===== config.mk =====
export PLATFORM = ihp-sg13g2
export DESIGN_NAME = rr_requester
export DESIGN_NICKNAME = d
export VERILOG_FILES = /design/src/rtl/rr_pkg.sv /design/src/rtl/rr_req_fifo.sv /design/src/rtl/rr_requester.sv
export SDC_FILE = /design/constraint.sdc
export NUM_CORES = 1
export LEC_CHECK = 0
export BUFFER_PORTS_ARGS = -buffer_cell sg13g2_buf_2
export CAP_MARGIN = 20
export CORE_AREA = 20 20 166 226
export DETAILED_ROUTE_END_ITERATION = 6
export DIE_AREA = 0 0 186 246
export PLACE_DENSITY = 0.85
export SLEW_MARGIN = 25
export SYNTH_ARGS = -nofsm -noshare
export SYNTH_HDL_FRONTEND = slang
export SYNTH_HIERARCHICAL = 1
export SYNTH_SLANG_ARGS = --single-unit

===== constraint.sdc =====
create_clock -name clk -period 1.55 [get_ports clk]
set_input_delay 0 -clock clk [delete_from_list [all_inputs] [get_ports clk]]
set_output_delay 0 -clock clk [all_outputs]
set_load 0.02 [all_outputs]

===== src/rtl/rr_pkg.sv =====
// Shared types and helpers for the round-robin arbiter and its requester.
package rr_pkg;

  localparam int NUM_REQ_DEF = 4;

  typedef logic [NUM_REQ_DEF-1:0] req_vec_t;

  typedef enum logic [1:0] {
    IDLE    = 2'd0,
    BURST   = 2'd1,
    RELEASE = 2'd2
  } state_e;

  function automatic logic onehot_chk(input req_vec_t vec);
    int ones;
    ones = 0;
    for (int i = 0; i < NUM_REQ_DEF; i++) begin
      if (vec[i]) ones++;
    end
    return (ones == 1);
  endfunction

endpackage


===== src/rtl/rr_req_fifo.sv =====
// Single-channel synchronous FIFO used by rr_requester; DEPTH must be a power of two.
module rr_req_fifo #(
  parameter int DW    = 8,
  parameter int DEPTH = 4
) (
  input  logic                   clk,
  input  logic                   rst,
  input  logic                   push_i,
  input  logic [DW-1:0]          push_data_i,
  input  logic                   pop_i,
  output logic                   full_o,
  output logic                   empty_o,
  output logic [DW-1:0]          head_o,
  output logic [$clog2(DEPTH):0] count_o
);
  localparam int AW = $clog2(DEPTH);
  localparam int CW = AW + 1;

  logic [DW-1:0] mem_q [DEPTH];
  logic [AW-1:0] wr_ptr_q;
  logic [AW-1:0] rd_ptr_q;
  logic [CW-1:0] count_q;
  logic          do_push;
  logic          do_pop;

  assign full_o  = (count_q == CW'(DEPTH));
  assign empty_o = (count_q == '0);
  assign do_push = push_i && !full_o;
  assign do_pop  = pop_i && !empty_o;
  assign head_o  = mem_q[rd_ptr_q];
  assign count_o = count_q;

  // NOTE: storage is not reset; the pointers and count alone define which entries are valid.
  always_ff @(posedge clk) begin
    if (do_push) mem_q[wr_ptr_q] <= push_data_i;
  end

  // NOTE: sequential state uses non-blocking assignments so every register samples pre-edge values.
  always_ff @(posedge clk or negedge rst) begin
    if (!rst) begin
      wr_ptr_q <= '0;
      rd_ptr_q <= '0;
      count_q  <= '0;
    end else begin
      if (do_push) wr_ptr_q <= wr_ptr_q + 1'b1;
      if (do_pop)  rd_ptr_q <= rd_ptr_q + 1'b1;
      case ({do_push, do_pop})
        2'b10:   count_q <= count_q + 1'b1;
        2'b01:   count_q <= count_q - 1'b1;
        default: count_q <= count_q;
      endcase
    end
  end

endmodule


===== src/rtl/rr_requester.sv =====
// Requester side of the 4-way round-robin arbiter: per-channel FIFOs, req generation, burst streaming.
// Optional RR_REQUESTER_STATS_EN adds per-channel saturating grant counters on port grant_cnt.
module rr_requester
  import rr_pkg::*;
#(
  parameter int NUM_REQ   = NUM_REQ_DEF,
  parameter int DW        = 8,
  parameter int DEPTH     = 4,
  parameter int MAX_BURST = 4
) (
  input  logic                       clk,
  input  logic                       rst,
  input  logic [NUM_REQ-1:0]         in_valid,
  input  logic [NUM_REQ*DW-1:0]      in_data,
  output logic [NUM_REQ-1:0]         in_ready,
  output logic [NUM_REQ-1:0]         req,
  input  logic [NUM_REQ-1:0]         gnt,
  output logic                       out_valid,
  output logic [DW-1:0]              out_data,
  output logic [$clog2(NUM_REQ)-1:0] out_id,
  input  logic                       out_ready,
  output logic                       err
`ifdef RR_REQUESTER_STATS_EN
  ,
  output logic [NUM_REQ*16-1:0]      grant_cnt
`endif
);
  localparam int IDW = $clog2(NUM_REQ);
  localparam int CW  = $clog2(DEPTH) + 1;
  localparam int BW  = $clog2(MAX_BURST + 1);

  state_e            state_q, state_d;
  logic [IDW-1:0]    cur_q, cur_d;
  logic [BW-1:0]     beat_q, beat_d;
  logic              err_q, err_d;
  logic [NUM_REQ-1:0] req_q, req_d;

  logic [NUM_REQ-1:0] fifo_full, fifo_empty, fifo_pop, push_acc;
  logic [DW-1:0]      fifo_head [NUM_REQ];
  logic [CW-1:0]      fifo_cnt  [NUM_REQ];
  logic               accept;

  for (genvar i = 0; i < NUM_REQ; i++) begin : g_fifo
    assign fifo_pop[i] = accept && (cur_q == IDW'(i));
    rr_req_fifo #(.DW(DW), .DEPTH(DEPTH)) u_fifo (
      .clk        (clk),
      .rst        (rst),
      .push_i     (in_valid[i]),
      .push_data_i(in_data[i*DW +: DW]),
      .pop_i      (fifo_pop[i]),
      .full_o     (fifo_full[i]),
      .empty_o    (fifo_empty[i]),
      .head_o     (fifo_head[i]),
      .count_o    (fifo_cnt[i])
    );
  end

  assign in_ready  = ~fifo_full;
  assign push_acc  = in_valid & in_ready;
  assign out_valid = (state_q == BURST) && gnt[cur_q] && !fifo_empty[cur_q];
  assign out_data  = out_valid ? fifo_head[cur_q] : '0;
  assign out_id    = cur_q;
  assign accept    = out_valid && out_ready;
  assign req       = req_q;
  assign err       = err_q;

  // NOTE: every combinational output gets a default first, so no path can infer a latch.
  always_comb begin
    state_d = state_q;
    cur_d   = cur_q;
    beat_d  = beat_q;
    err_d   = err_q;
    case (state_q)
      IDLE: begin
        if (onehot_chk(gnt)) begin
          if ((gnt & req_q) != '0) begin
            state_d = BURST;
            beat_d  = '0;
            for (int i = 0; i < NUM_REQ; i++) begin
              if (gnt[i]) cur_d = IDW'(i);
            end
          end
        end else if (gnt != '0) begin
          err_d = 1'b1;
        end
      end
      BURST: begin
        if (!gnt[cur_q]) begin
          err_d   = 1'b1;
          state_d = RELEASE;
        end else if (accept) begin
          beat_d = beat_q + 1'b1;
          // A push landing on the last word keeps the burst going.
          if (beat_q == BW'(MAX_BURST - 1) ||
              (fifo_cnt[cur_q] == CW'(1) && !push_acc[cur_q]))
            state_d = RELEASE;
        end
      end
      RELEASE: state_d = IDLE;
      default: state_d = IDLE;
    endcase

    for (int i = 0; i < NUM_REQ; i++) begin
      req_d[i] = !fifo_empty[i] && !(state_d == RELEASE && cur_q == IDW'(i));
    end
  end

  always_ff @(posedge clk or negedge rst) begin
    if (!rst) begin
      state_q <= IDLE;
      cur_q   <= '0;
      beat_q  <= '0;
      err_q   <= 1'b0;
      req_q   <= '0;
    end else begin
      state_q <= state_d;
      cur_q   <= cur_d;
      beat_q  <= beat_d;
      err_q   <= err_d;
      req_q   <= req_d;
    end
  end

`ifdef RR_REQUESTER_STATS_EN
  logic [15:0] grant_cnt_q [NUM_REQ];

  always_ff @(posedge clk or negedge rst) begin
    if (!rst) begin
      for (int i = 0; i < NUM_REQ; i++) grant_cnt_q[i] <= '0;
    end else if (state_q == IDLE && state_d == BURST && grant_cnt_q[cur_d] != 16'hFFFF) begin
      grant_cnt_q[cur_d] <= grant_cnt_q[cur_d] + 1'b1;
    end
  end

  for (genvar i = 0; i < NUM_REQ; i++) begin : g_gcnt
    assign grant_cnt[i*16 +: 16] = grant_cnt_q[i];
  end
`endif

endmodule

==> metrics list, run 1 <==
* PD cells: 1020 nW/µm²
- Result of the run: complete, but fails checks
* HP Class: in -> reg
- The slowest stage of the critical path is the sg13g2_mux4_1 cell.
* Number of instances in the placed design: 843
- PortBufs: 62
- In the synthesized netlist the dominant register cell turns out to be sg13g2_dfrbpq_1.
* Number of failing setup endpoints in the final timing report: 0
- Total Routing Usage GR: 0.07792
- Antenna violations before repair: 0
- Area of the die: 45,760 µm²
* Element type at the critical path start: flip-flop
* Area added between synthesis and finish: 21.79%
- After floorplanning, the core was divided into 53 placement rows.
* Most frequent cell after synthesis: sg13g2_dfrbpq_1
- Worst-path cell chain: nor3_2, nor2b_1, mux4_1, and2_2, buf_4, and2_1, buf_2
- First-pass GRT wire length: 41.07 mm
- Final-report max-slew violation count: 0
* Bufs and invs on worst path: 2
* Worst slew margin: 0.7713
- Sorting the synthesized cells by how often they occur yields 168 x sg13g2_dfrbpq_1, 133 x sg13g2_mux2_1, 43 x sg13g2_mux4_1.
* Count of cell types in the netlist: 35
* Leakage Power: 792.7 nW
- At the end of routability-driven placement, the weighted congestion stood at 0.4833.
- Critical register-to-register path startpoint: g_fifo[3].u_fifo/count_o[0]
* Core Region: 29,140 µm²
- Root Buffer: sg13g2_buf_8
* Clock sink total: 168
- Congestion Overflow GR: 0
- Fill cells in the final layout number 1,259.
* Overall via count from detail_route: 5,721
- For this run, the register share of the synthesized area comes to 0.5249.
- No sink is reached through more buffers than the 3 on the longest clock path.
- For this run, the number of Yosys warnings is 7.
* Worst Tran Pin Value: 0.5733 ns
- Worst Setup SP: g_fifo[0].u_fifo/count_o[0]
- The die is 246 µm tall.
* Number of search-and-repair iterations in the first detailed-routing pass: 5
- Maximum number of pins on one net before global-route repair: 17
- On the worst path, the slowest cell contributes a delay of 0.25 ns.
* Max cap viols: 0
- Max-fanout violation count: 1
- Dividing the final minimum period by the clock period gives 0.9507.
* Highest ir drop seen on vdd: 20,870 µV
* Final Worst Setup Slack: 0.07635 ns
* Hold wc startpoint: gnt[2]
- At the later pin of the worst-skew pair, clock insertion delay measures 0.37 ns.
* Post-Route Setup TNS: 0 ns
- Starting utilization of the core area: 0.5381
- Num ports: 63
- The worst setup path is captured at an output pin.
- Minimum clock period after layout: 1.474 ns
- Average wire per standard cell: 27.90 µm
- Post-detailed-placement half-perimeter wirelength: 19.15 mm
* Data arrival time of the critical path: 1.47 ns
* Kind of cell with the highest combined delay on the critical path: simple AND/OR/NAND/NOR gates
- Count of unresolved DRC violations after routing: 0
- Clock-pin slew was measured on the worst setup and hold paths at 0.03 ns.
* Final #Nets: 984
* Synthesized instance count: 656
- In this run the number of H-tree levels came out at 5.
- Antenna Nets Post-Route: 0
- The biggest area contributor in the post-synthesis netlist is sg13g2_dfrbpq_1.
* CTS tree: done
* Worst setup timing slack at the placement stage: 0.1034 ns
- Largest cells by area after synthesis: sg13g2_dfrbpq_1 52%, sg13g2_mux2_1 15%, sg13g2_mux4_1 10%
- DR vias/cell: 6.041
- Buffers inserted during clock tree synthesis total 49.
- During tapcell insertion the tool placed 0 well taps.
* Fraction of final layout cells with drive strength greater than 1: 0.1721
- The first routing iteration left 303 violations.
- Worst-case clock skew: 0.006823 ns
- The count of final hold-check violations came to 0.
- Non-filler instance count after layout: 947
- Failing checks: fanout limit
* Tot Pwr: 19.49 mW
- STA puts the critical path data required time at 1.55 ns.
* Number of antenna diodes: 0
- Via count of the first global-routing pass: 5,952
- Max FO, Critical Path: 8
- Routed wire length: 26.42 mm
* Die Wd: 186 µm
- Kind of critical path: reg -> out
- Netlist area before placement: 15,680 µm²
- The share of synthesized area in the top cell type comes to 0.5249.
* Max Clk Rate: 678.6 MHz
* Seq cells post-synth: 168
* Post-synthesis average cell area: 23.90 µm²
timing repair:
| action | 4_1_cts | 5_1_grt |
|---|---|---|
| resized for setup | 8 | 15 |
| pin swaps | 0 | 2 |
| hold buffers | 41 | 0 |
| endpoints found under the setup margin | 8 | 16 |
| setup buffers | 0 | 6 |
| endpoints found under the hold margin | 144 | 0 |
cell usage in the layout, fill, tap and decap left out, drive strengths merged, types with 24 or more instances in the layout:
master / n
dfrbpq: 168
a21oi: 24
buf: 166
tiehi: 128
mux4: 43
mux2: 133
dlygate4sd3: 41
o21ai: 28
nor2: 30
inv: 32
layer usage:
metal   up-vias  part of all wire  global-route usage  wire length (µm)
Metal1     2970                 -                   -                 -
Metal2     2625              0.59              0.2153             15480
Metal3      126              0.39              0.1067             10220
Metal4        0             0.027           0.0003826               718
Metal5        -                 0                   0                 0
final timing paths:
path	endpoint	slack (ns)	cells past startpoint
setup / recovery	out_data[3]	0.08	7
hold / removal	err	0.12	5
setup reg to reg	g_fifo[3].u_fifo/count_o[0]	0.09	10
hold reg to reg	beat_q[2]	0.30	1
max in group asynchronous	g_fifo[1].u_fifo/rd_ptr_q[1]	0.85	4
min in group asynchronous	out_id[0]	0.23	2
stage by stage:
stage	util	hold WS (ns)	instance area [µm²]
floorplan	-	0.09701	16610
global placement	0.5736	0.2117	16710
detailed placement	0.5736	0.2189	16710
CTS	0.6507	0.08793	18960
global route	0.6554	0.1008	19100
finish	0.6554	0.1155	19100
cell type report:
cell class / instances / area, µm² / share of cell area
clock buffers: 49 / 1504 / 0.07876
clock inverters: 8 / 43.55 / 0.002280
repair buffers: 158 / 1762 / 0.09226
tie cells: 128 / 929.0 / 0.04865
inverters: 24 / 136.1 / 0.007126
flip-flops and latches: 168 / 8232 / 0.4311
multi-input cells: 412 / 6490 / 0.3399
flip-flops by register name, summed over array words and instances, names as in the netlist:
register	cells
beat_q	3
err	1
g_fifo.u_fifo/count_o	12
g_fifo.u_fifo/mem_q	128
g_fifo.u_fifo/rd_ptr_q	8
g_fifo.u_fifo/wr_ptr_q	8
out_id	2
req	4
state_q	2
power by group:
group	total (mW)	internal [mW]	switching, mW
Sequential	9.58	8.74	0.845
Clock	4.49	3.07	1.41
Combinational	5.42	3.20	2.21
tightest hold or removal path: stages:
cell           delay [ns]
sg13g2_buf_2         0.06
sg13g2_buf_1         0.13
sg13g2_nor2_1        0.08
sg13g2_nor3_1        0.05
sg13g2_or3_1         0.12
cell families (layout without fill, tap and decap cells):
family,after synthesis,after routing,synth area share
AOI/OAI and AO/OA,62,62,0.03968
xor gates and xnor gates,21,21,0.01944
buffers and inverters,72,239,0.06156
DFF,168,168,0.5249
muxes,176,176,0.2584
other,4,128,0.001851
and+or+nand+nor,153,153,0.09419
Note: power is estimated with default switching activity, not from simulation.
==> run 2: changes to the inputs <==
--- a/config.mk
+++ b/config.mk
@@ -5,12 +5,14 @@
 export SDC_FILE = /design/constraint.sdc
 export NUM_CORES = 1
 export LEC_CHECK = 0
+export ABC_AREA = 1
 export BUFFER_PORTS_ARGS = -buffer_cell sg13g2_buf_2
 export CAP_MARGIN = 20
-export CORE_AREA = 20 20 166 226
+export CORE_AREA = 20 20 164 223
 export DETAILED_ROUTE_END_ITERATION = 6
-export DIE_AREA = 0 0 186 246
+export DIE_AREA = 0 0 184 243
 export PLACE_DENSITY = 0.85
+export SETUP_SLACK_MARGIN = 0.05
 export SLEW_MARGIN = 25
 export SYNTH_ARGS = -nofsm -noshare
 export SYNTH_HDL_FRONTEND = slang
==> run 2 against run 1 <==
The flow finishes with violations (fanout limit, setup timing). Clock power about the same. Global-route usage rose by 1.7 points. Clock skew increased by 0.00081 ns. Cell count up 41%.
==> metrics list, run 2 <==
- Result of the run: complete, but fails checks
- Failing checks: fanout limit, setup timing
- Number of filler instances in the final layout: 1,231 (-2.2%)
- The number of remaining DRC errors is 0 (unchanged).
* Tot Pwr: 19.20 mW (-1.5%)
- The number of nets in the final layout is 1,370 (+39%).
- Synthesized instance count: 979 (+49%)
* Total Routing Usage GR: 0.09464 (+0.01672)
- The count of final hold-check violations came to 0 (unchanged).
- Final cycle utilization of the critical path: 1.015 (+0.06422)
- The final number of setup-violating endpoints is 3 (+3).
- Routability Congestion: 0.4962 (+2.7%)
- The total count of max-transition violations in the final report was 0 (unchanged).
- Number of flip-flops under the largest register name: 128 (unchanged)
- Max Clk Rate: 635.7 MHz (-6.3%)
- Clock network latency to the later pin of the worst-skew pair: 0.37 ns (about the same)
- Ranked by instance count, the synthesized netlist is headed by 256 x sg13g2_nand2_1, 168 x sg13g2_dfrbpq_1, 140 x sg13g2_o21ai_1.
- Non-filler instance count after layout: 1,333 (+41%)
* Num ports: 63 (unchanged)
* Main synth FF type: sg13g2_dfrbpq_1
- Critical register-to-register path startpoint: g_fifo[0].u_fifo/count_o[0]
- The worst-case clock buffer depth is 3 (unchanged).
- The number of global-route vias before repair was 7,562 (+27%).
* Post-synthesis average cell area: 15.60 µm² (-35%)
- The worst-case vdd ir drop came to 21,640 µV (+3.7%).
* Area added between synthesis and finish: 28.78%
- The fraction of layout instances using a drive strength above 1 is 0.1830 (+0.01092).
- The maximum fanout count along the critical path came to 5 (-3).
- The total wire length was 32.26 mm (+22%).
- Sequential cell area: 8239 µm² (about the same)
* Maximum number of pins on one net before global-route repair: 17 (unchanged)
- Worst slew margin: 0.8561 (+0.08476)
- Overall via count from detail_route: 7,987 (+40%)
- Leading cell type in the layout, fill and taps excluded: sg13g2_nand2_1
- Netlist area before placement: 15,270 µm² (-2.6%)
* Sort of element at the end of the critical path: flip-flop
- Layout Utilization: 0.6973 (+0.04186)
- The max-capacitance violation count was 0 (unchanged).
- The first-pass iteration count of the detailed router was 5 (unchanged).
* Sequential power share: 0.489 (-0.003)
* PD cells: 976.2 nW/µm² (-4.3%)
- Core Region: 28,210 µm² (-3.2%)
- The number of CTS-inserted buffers is 49 (unchanged).
* Seq cells post-synth: 168 (unchanged)
- Setup repair after global routing could not meet its margin everywhere.
- Kind of critical path: reg -> reg
- Antenna Nets Post-Route: 0 (unchanged)
- Area fraction of the dominant cell type after synthesis: 0.5389 (+0.01402)
* Post-detailed-placement half-perimeter wirelength: 22.35 mm (+17%)
* PortBufs: 62 (unchanged)
- Largest cells by area after synthesis: sg13g2_dfrbpq_1 54%, sg13g2_nand2_1 12%, sg13g2_o21ai_1 8.3%
* Number of instances in the placed design: 1,209 (+43%)
* Switching share of total power: 0.2866 (+0.05704)
- STA classifies the critical path startpoint as a flip-flop.
- Area of the multi-input gates: 6095 µm² (-6.1%)
- The largest total area in the synthesized netlist belongs to sg13g2_dfrbpq_1.
- The number of rows in the core area came to 52 (-1.9%).
- The max-fanout violation count came to 1 (unchanged).
* Clock share of power: 0.234 (+0.004)
- The worst setup margin was -0.02319 ns (-0.09954 ns).
- The die area was 44,710 µm² (-2.3%).
- The width of the chip came to 184 µm (-1.1%).
- Antenna violations before repair: 0 (unchanged)
* Average wire per standard cell: 24.20 µm (-13%)
- The required time of the critical path was 1.80 ns (+0.25 ns).
- The remaining global-route overflow came to 0 (unchanged).
* Number of antenna diodes: 0 (unchanged)
- Design internal power: 13.70 mW (-8.8%)
- CTS tree: done
- Most frequent cell after synthesis: sg13g2_nand2_1
* Starting utilization of the core area: 0.5414 (+0.003280)
* Clock sink total: 168 (unchanged)
- The count of distinct cell types in the synthesized netlist is 29 (-17%).
- The CTS H-tree depth is 5 (unchanged).
- The floorplan die height is 243 µm (-1.2%).
- Yosys warning total: 7 (unchanged)
- The root buffer cell chosen for the clock tree is sg13g2_buf_8.
- Num tapcells: 0 (unchanged)
- Starting DRC count in detailed routing: 697 (+130%)
- The first-pass GRT wire length is 49.02 mm (+19%).
- Sequential-to-total area share from yosys stat: 0.5389 (+0.01402)
- The average vias per placed instance was 5.992 (-0.82%).
- Minimum clock period after layout: 1.573 ns (+0.09954 ns)
- The combinational group share of total power was 0.277 (about the same).
* Hold wc startpoint: gnt[1]
* Worst Tran Pin Value: 0.3608 ns (-0.2125 ns)
* Worst Setup SP: g_fifo[0].u_fifo/count_o[0]
- The clock transition at the register clock pins on the worst setup and hold paths after CTS was 0.03 ns (about the same).
- Post-Route Setup TNS: -0.04442 ns (-0.04442 ns)
* HP Class: in -> reg
* Most used cells in the layout excluding fill and tap cells: 236 x sg13g2_nand2_1, 163 x sg13g2_dfrbpq_1, 140 x sg13g2_o21ai_1, 128 x sg13g2_tiehi, 88 x sg13g2_buf_1
- Data arrival time of the critical path: 1.82 ns (+0.35 ns)
* Worst-case clock skew: 0.007635 ns (+0.0008120 ns)
- Switching power summed over all nets: 5.502 mW (+23%)
* Leakage Power: 696.2 nW (-12%)
* Biggest register: g_fifo.u_fifo/mem_q
## run 2: cell types whose count changed after synthesis, sizes merged, moves of 7 or more
| cell | delta |
|---|---|
| a21oi | +67 |
| nand2 | +258 |
| nor3 | -18 |
| o21ai | +112 |
| and2 | -9 |
| mux2 | -133 |
| nand3 | +18 |
| inv | +67 |
| and4 | -8 |
| nand3b | -7 |
| mux4 | -43 |
| a22oi | +43 |
| nand2b | -12 |
## run 2: final cells by class
| type | count | area share |
|---|---|---|
| sequential | 168 | 0.4189 |
| multi-input combinational | 671 | 0.3098 |
| timing repair buffer | 218 | 0.1172 |
| clock buffer | 49 | 0.07647 |
| tie | 128 | 0.04723 |
| inverter | 91 | 0.02813 |
| clock inverter | 8 | 0.002214 |
## run 2: power by group through the flow
stage	Sequential (mW)	Clock, mW	Combinational (mW)
2_1_floorplan	9.20	0	3.42
3_3_place_gp	9.30	0	4.45
3_5_place_dp	9.36	0	4.64
4_1_cts	9.35	4.52	4.93
5_1_grt	9.50	4.72	5.90
6_report	9.38	4.50	5.33
## run 2: cell families (layout without fill, tap and decap cells)
logic type | after synthesis | in the layout | share of synthesized area
XOR/XNOR | 24 | 24 | 0.02281
AND/OR/NAND/NOR | 367 | 367 | 0.1902
buffers and inverters | 136 | 366 | 0.07402
other | 4 | 128 | 0.001901
flip-flops | 168 | 168 | 0.5389
AO/OA/AOI/OAI | 280 | 280 | 0.1722
## run 2: repair_timing
| item | in CTS | in global routing |
|---|---|---|
| pin swaps | 4 | 21 |
| hold endpoints to repair | 153 | 0 |
| gates resized for setup | 38 | 60 |
| setup endpoints to repair | 19 | 30 |
| setup buffers | 5 | 17 |
| hold buffers | 45 | 0 |
## run 2: final timing paths
check | slack [ns] | to | cells after the start
max in group asynchronous | 0.82 | g_fifo[0].u_fifo/rd_ptr_q[0] | 4
hold reg to reg | 0.28 | err | 1
hold / removal | 0.03 | out_id[0] | 5
setup reg to reg | -0.02 | g_fifo[1].u_fifo/count_o[2] | 18
setup / recovery | -0.02 | g_fifo[1].u_fifo/count_o[2] | 18
min in group asynchronous | 0.24 | err | 2
## run 2: per-layer routing
layer / track usage / wire length [µm] / up-vias
Metal5: 0 / 0 / -
Metal2: 0.2710 / 17650 / 3638
Metal3: 0.1202 / 11690 / 399
Metal1: - / - / 3950
Metal4: 0.006474 / 2918 / 0
## run 2: stage by stage
| stage | cell area, µm² | worst slack [ns] | hold slack [ns] |
|---|---|---|---|
| after global placement | 16810 | 0.06484 | 0.2294 |
| after CTS | 19270 | 0.03173 | 0.005348 |
| final | 19670 | -0.02319 | 0.03141 |
| after floorplan | 16170 | 0.07489 | 0.09701 |
| after detailed placement | 16810 | -0.02959 | 0.2358 |
| after global routing | 19670 | -0.1482 | 0.04135 |
## run 2: critical path: stages (launching register included)
cell and delay [ns]:
sg13g2_dfrbpq_1 0.20, sg13g2_nor2_2 0.06, sg13g2_nand2_1 0.07, sg13g2_inv_1 0.05, sg13g2_nand2_1 0.04, sg13g2_nand2_1 0.07, sg13g2_nor2_2 0.06, sg13g2_nand3_1 0.09
sg13g2_buf_2 0.11, sg13g2_inv_4 0.03, sg13g2_nand2_2 0.12, sg13g2_nor2_2 0.12, sg13g2_inv_2 0.06, sg13g2_a21oi_2 0.09, sg13g2_nand2_2 0.08, sg13g2_nand2_2 0.06
sg13g2_nand2_1 0.06, sg13g2_nand2_1 0.04, sg13g2_nand2_1 0.04
==> run 3: changes to the inputs <==
--- a/config.mk
+++ b/config.mk
@@ -5,12 +5,11 @@
 export SDC_FILE = /design/constraint.sdc
 export NUM_CORES = 1
 export LEC_CHECK = 0
-export ABC_AREA = 1
 export BUFFER_PORTS_ARGS = -buffer_cell sg13g2_buf_2
 export CAP_MARGIN = 20
-export CORE_AREA = 20 20 164 223
+export CORE_AREA = 20 20 166 226
 export DETAILED_ROUTE_END_ITERATION = 6
-export DIE_AREA = 0 0 184 243
+export DIE_AREA = 0 0 186 246
 export PLACE_DENSITY = 0.85
 export SETUP_SLACK_MARGIN = 0.05
 export SLEW_MARGIN = 25
==> run 3 against run 2 <==
The flow finishes with violations (fanout limit). Register-to-register slack improved by 0.14 ns. Maximum frequency increased by 10%. Critical endpoint is now out_data[4]. Count of clock-buffer cells in the layout unchanged. First-iteration DRC count decreased by 53%. Die area increased by 2.3%.
==> metrics list, run 3 (synthesis gave the netlist of run 1 again) <==
- Element type at the critical path start: flip-flop
* Cells on worst reg2reg path: 9 (-9)
* Non-filler instance count after layout: 947 (-29%)
* Cell Area, Placed: 16,710 µm² (-0.60%)
- Number of flip-flops under the largest register name: 128 (unchanged)
* Minimum clock period after layout: 1.428 ns (-0.1448 ns)
- Maximum number of pins on one net before global-route repair: 17 (unchanged)
- Worst-case clock skew: 0.006863 ns (-0.0007720 ns)
- Biggest register: g_fifo.u_fifo/mem_q
* Max Clk Rate: 700.1 MHz (+10%)
- Final-report max-slew violation count: 0 (unchanged)
- Kind of critical path: reg -> out
* Max-fanout violation count: 1 (unchanged)
- Number of antenna diodes: 0 (unchanged)
- GR Metal2 Demand/Resource: 0.2158 (-0.05519)
- The core region area came to 29,140 µm² (+3.3%).
- The final number of setup-violating endpoints was 0 (-3).
- The number of nets in the final layout is 984 (-28%).
* Min-Delay Path Depth: 5 (unchanged)
* H-tree depth: 5 (unchanged)
- Final-report hold violation count: 0 (unchanged)
- HP Class: in -> reg
- The cell count after placement is 843 (-30%).
* Number of search-and-repair iterations in the first detailed-routing pass: 4 (-1)
- Root Buffer: sg13g2_buf_8
* First-pass GRT wire length: 41.13 mm (-16%)
* Fraction of final layout cells with drive strength greater than 1: 0.1785 (-0.004587)
- Number of filler instances in the final layout: 1,252 (+1.7%)
- Worst setup timing slack at the placement stage: 0.1034 ns (+0.1330 ns)
* Via count of the first global-routing pass: 5,955 (-21%)
- Total clock buffers created by CTS: 49 (unchanged)
- After global routing, the most crowded layer is Metal2.
- DR vias/cell: 6.037 (+0.75%)
- The library cell used most frequently in the layout, excluding fill and tap cells, is sg13g2_dfrbpq_1.
- The count of vias placed by the detailed router was 5,717 (-28%).
* Num ports: 63 (unchanged)
- The required time of the critical path was 1.55 ns (-0.25 ns).
* Critical register-to-register path startpoint: g_fifo[1].u_fifo/count_o[0]
* Num tapcells: 0 (unchanged)
* Layout Utilization: 0.6564 (-0.04087)
* Post-layout instance area: 19,130 µm² (-2.8%)
- Congestion Overflow GR: 0 (unchanged)
* Metal4 global-route usage: 0.0003826 (-0.006091)
* Routed wire length: 26.40 mm (-18%)
- The residual antenna-violating net count after detailed routing came to 0 (unchanged).
- CTS clk-pin slew, worst paths: 0.03 ns (about the same)
- Post-Route Setup TNS: 0 ns (+0.04442 ns)
* PortBufs: 62 (unchanged)
* Leakage Power: 793.1 nW (+14%)
- The share of the cycle needed by the critical path after routing is 0.9215 (-0.09344).
- The worst setup path is captured at an output pin.
* Result of the run: complete, but fails checks
* Area added between synthesis and finish: 21.97%
- The max-capacitance violation count is 0 (unchanged).
- RSZ-0062 raised after global routing: no
* Register-to-Register Setup Slack: 0.12 ns (+0.14 ns)
- Routability Congestion: 0.4833 (-2.6%)
- Total Routing Usage GR: 0.07803 (-0.01661)
* Most used cells in the layout excluding fill and tap cells: 163 x sg13g2_dfrbpq_1, 133 x sg13g2_mux2_1, 128 x sg13g2_tiehi, 69 x sg13g2_buf_2, 43 x sg13g2_mux4_1
- The maximum fanout count along the critical path came to 8 (+3).
- TritonCTS built the clock tree.
- The total power divided by cell area is 1020 nW/µm² (+4.5%).
* Antenna violations before repair: 0 (unchanged)
* Data arrival time of the critical path: 1.43 ns (-0.39 ns)
- The worst-case headroom to the max-slew limit came to 0.7713 (-0.08476).
- Clock sink total: 168 (unchanged)
* Hold wc startpoint: gnt[0]
- Die Wd: 186 µm (+1.1%)
- The routing usage on Metal3 came to 0.1067 (-0.01349).
- Chip Height: 246 µm (+1.2%)
- The die area was 45,760 µm² (+2.3%).
* Maximum clock path buffer count: 3 (unchanged)
* Clock network latency to the later pin of the worst-skew pair: 0.37 ns (about the same)
- The starting density of the core is 0.5381 (-0.003280).
- The number of design-rule violations left by the first detailed-router iteration was 331 (-53%).
- Tot Pwr: 19.52 mW (+1.6%)
- The checks that failed: fanout limit.
* Final Worst Setup Slack: 0.1216 ns (+0.1448 ns)
* Count of standard-cell rows: 53 (+1.9%)
* Worst Tran Pin Value: 0.5733 ns (+0.2125 ns)
* Average wire per standard cell: 27.88 µm (+15%)
- The path with the worst hold slack has its endpoint at err.
* Worst hold slack after final layout: 0.1115 ns (+0.08005 ns)
* Highest ir drop seen on vdd: 20,990 µV (-3.0%)
- The endpoint identified for the worst register-to-register timing path is g_fifo[3].u_fifo/count_o[0].
- The total half-perimeter wirelength after legalization and detailed placement came to 19.15 mm (-14%).
- The number of remaining DRC errors was 0 (unchanged).
[run 3: cell types whose count changed in the layout (fill, tap and decap cells not counted), moves of 11 or more]
cell,delta
sg13g2_nor2_2,-11
sg13g2_nand2_1,-219
sg13g2_inv_2,-15
sg13g2_o21ai_1,-112
sg13g2_a21oi_1,-57
sg13g2_mux2_1,+133
sg13g2_a22oi_1,-43
sg13g2_nand2b_1,+11
sg13g2_nand2_2,-39
sg13g2_mux4_1,+43
sg13g2_inv_1,-50
sg13g2_buf_1,-50
sg13g2_nor3_1,+12
sg13g2_nand3_1,-18
[run 3: worst max-delay path by stage]
stage | depth (start not counted) | startpoint | end | slack, ns
floorplan | 12 | g_fifo[0].u_fifo/count_o[1] | g_fifo[0].u_fifo/count_o[1] | 0.09
global placement | 10 | g_fifo[3].u_fifo/count_o[0] | g_fifo[0].u_fifo/count_o[1] | 0.15
detailed placement | 10 | g_fifo[1].u_fifo/count_o[0] | g_fifo[0].u_fifo/count_o[1] | 0.10
CTS | 5 | g_fifo[0].u_fifo/rd_ptr_q[0] | out_data[7] | 0.05
global route | 6 | out_id[0] | out_data[7] | 0.05
finish | 6 | out_id[0] | out_data[4] | 0.12
[run 3: area by class of cell]
cell class,count,area (µm²),area share
clock buffer,49,1504,0.07865
clock inverter,8,43.55,0.002277
inverter,24,136.1,0.007115
multi-input combinational,412,6494,0.3395
sequential,168,8239,0.4308
tie,128,929.0,0.04857
timing repair buffer,158,1780,0.09307
[run 3: what timing repair did]
action	in CTS	in global routing
hold buffers	41	0
hold endpoints to repair	144	0
gates resized for setup	13	18
setup endpoints to repair	8	17
setup buffers	1	5
pin swaps	0	2
[run 3: power by group]
group / switching, mW / internal, mW
registers: 0.850 / 8.75
clock network: 1.42 / 3.07
logic: 2.20 / 3.22
total: 4.48 / 15.0
[run 3: routing by layer]
metal | wire length (µm) | vias up
Metal1 | - | 2970
Metal4 | 809 | 0
Metal5 | 0 | -
Metal2 | 15360 | 2616
Metal3 | 10240 | 131
[run 3: critical path: stages, from the launching register on]
cell and delay (ns):
sg13g2_dfrbpq_1 0.21, sg13g2_buf_1 0.13, sg13g2_buf_4 0.16, sg13g2_buf_8 0.11
sg13g2_mux4_1 0.26, sg13g2_and2_1 0.09, sg13g2_buf_2 0.10
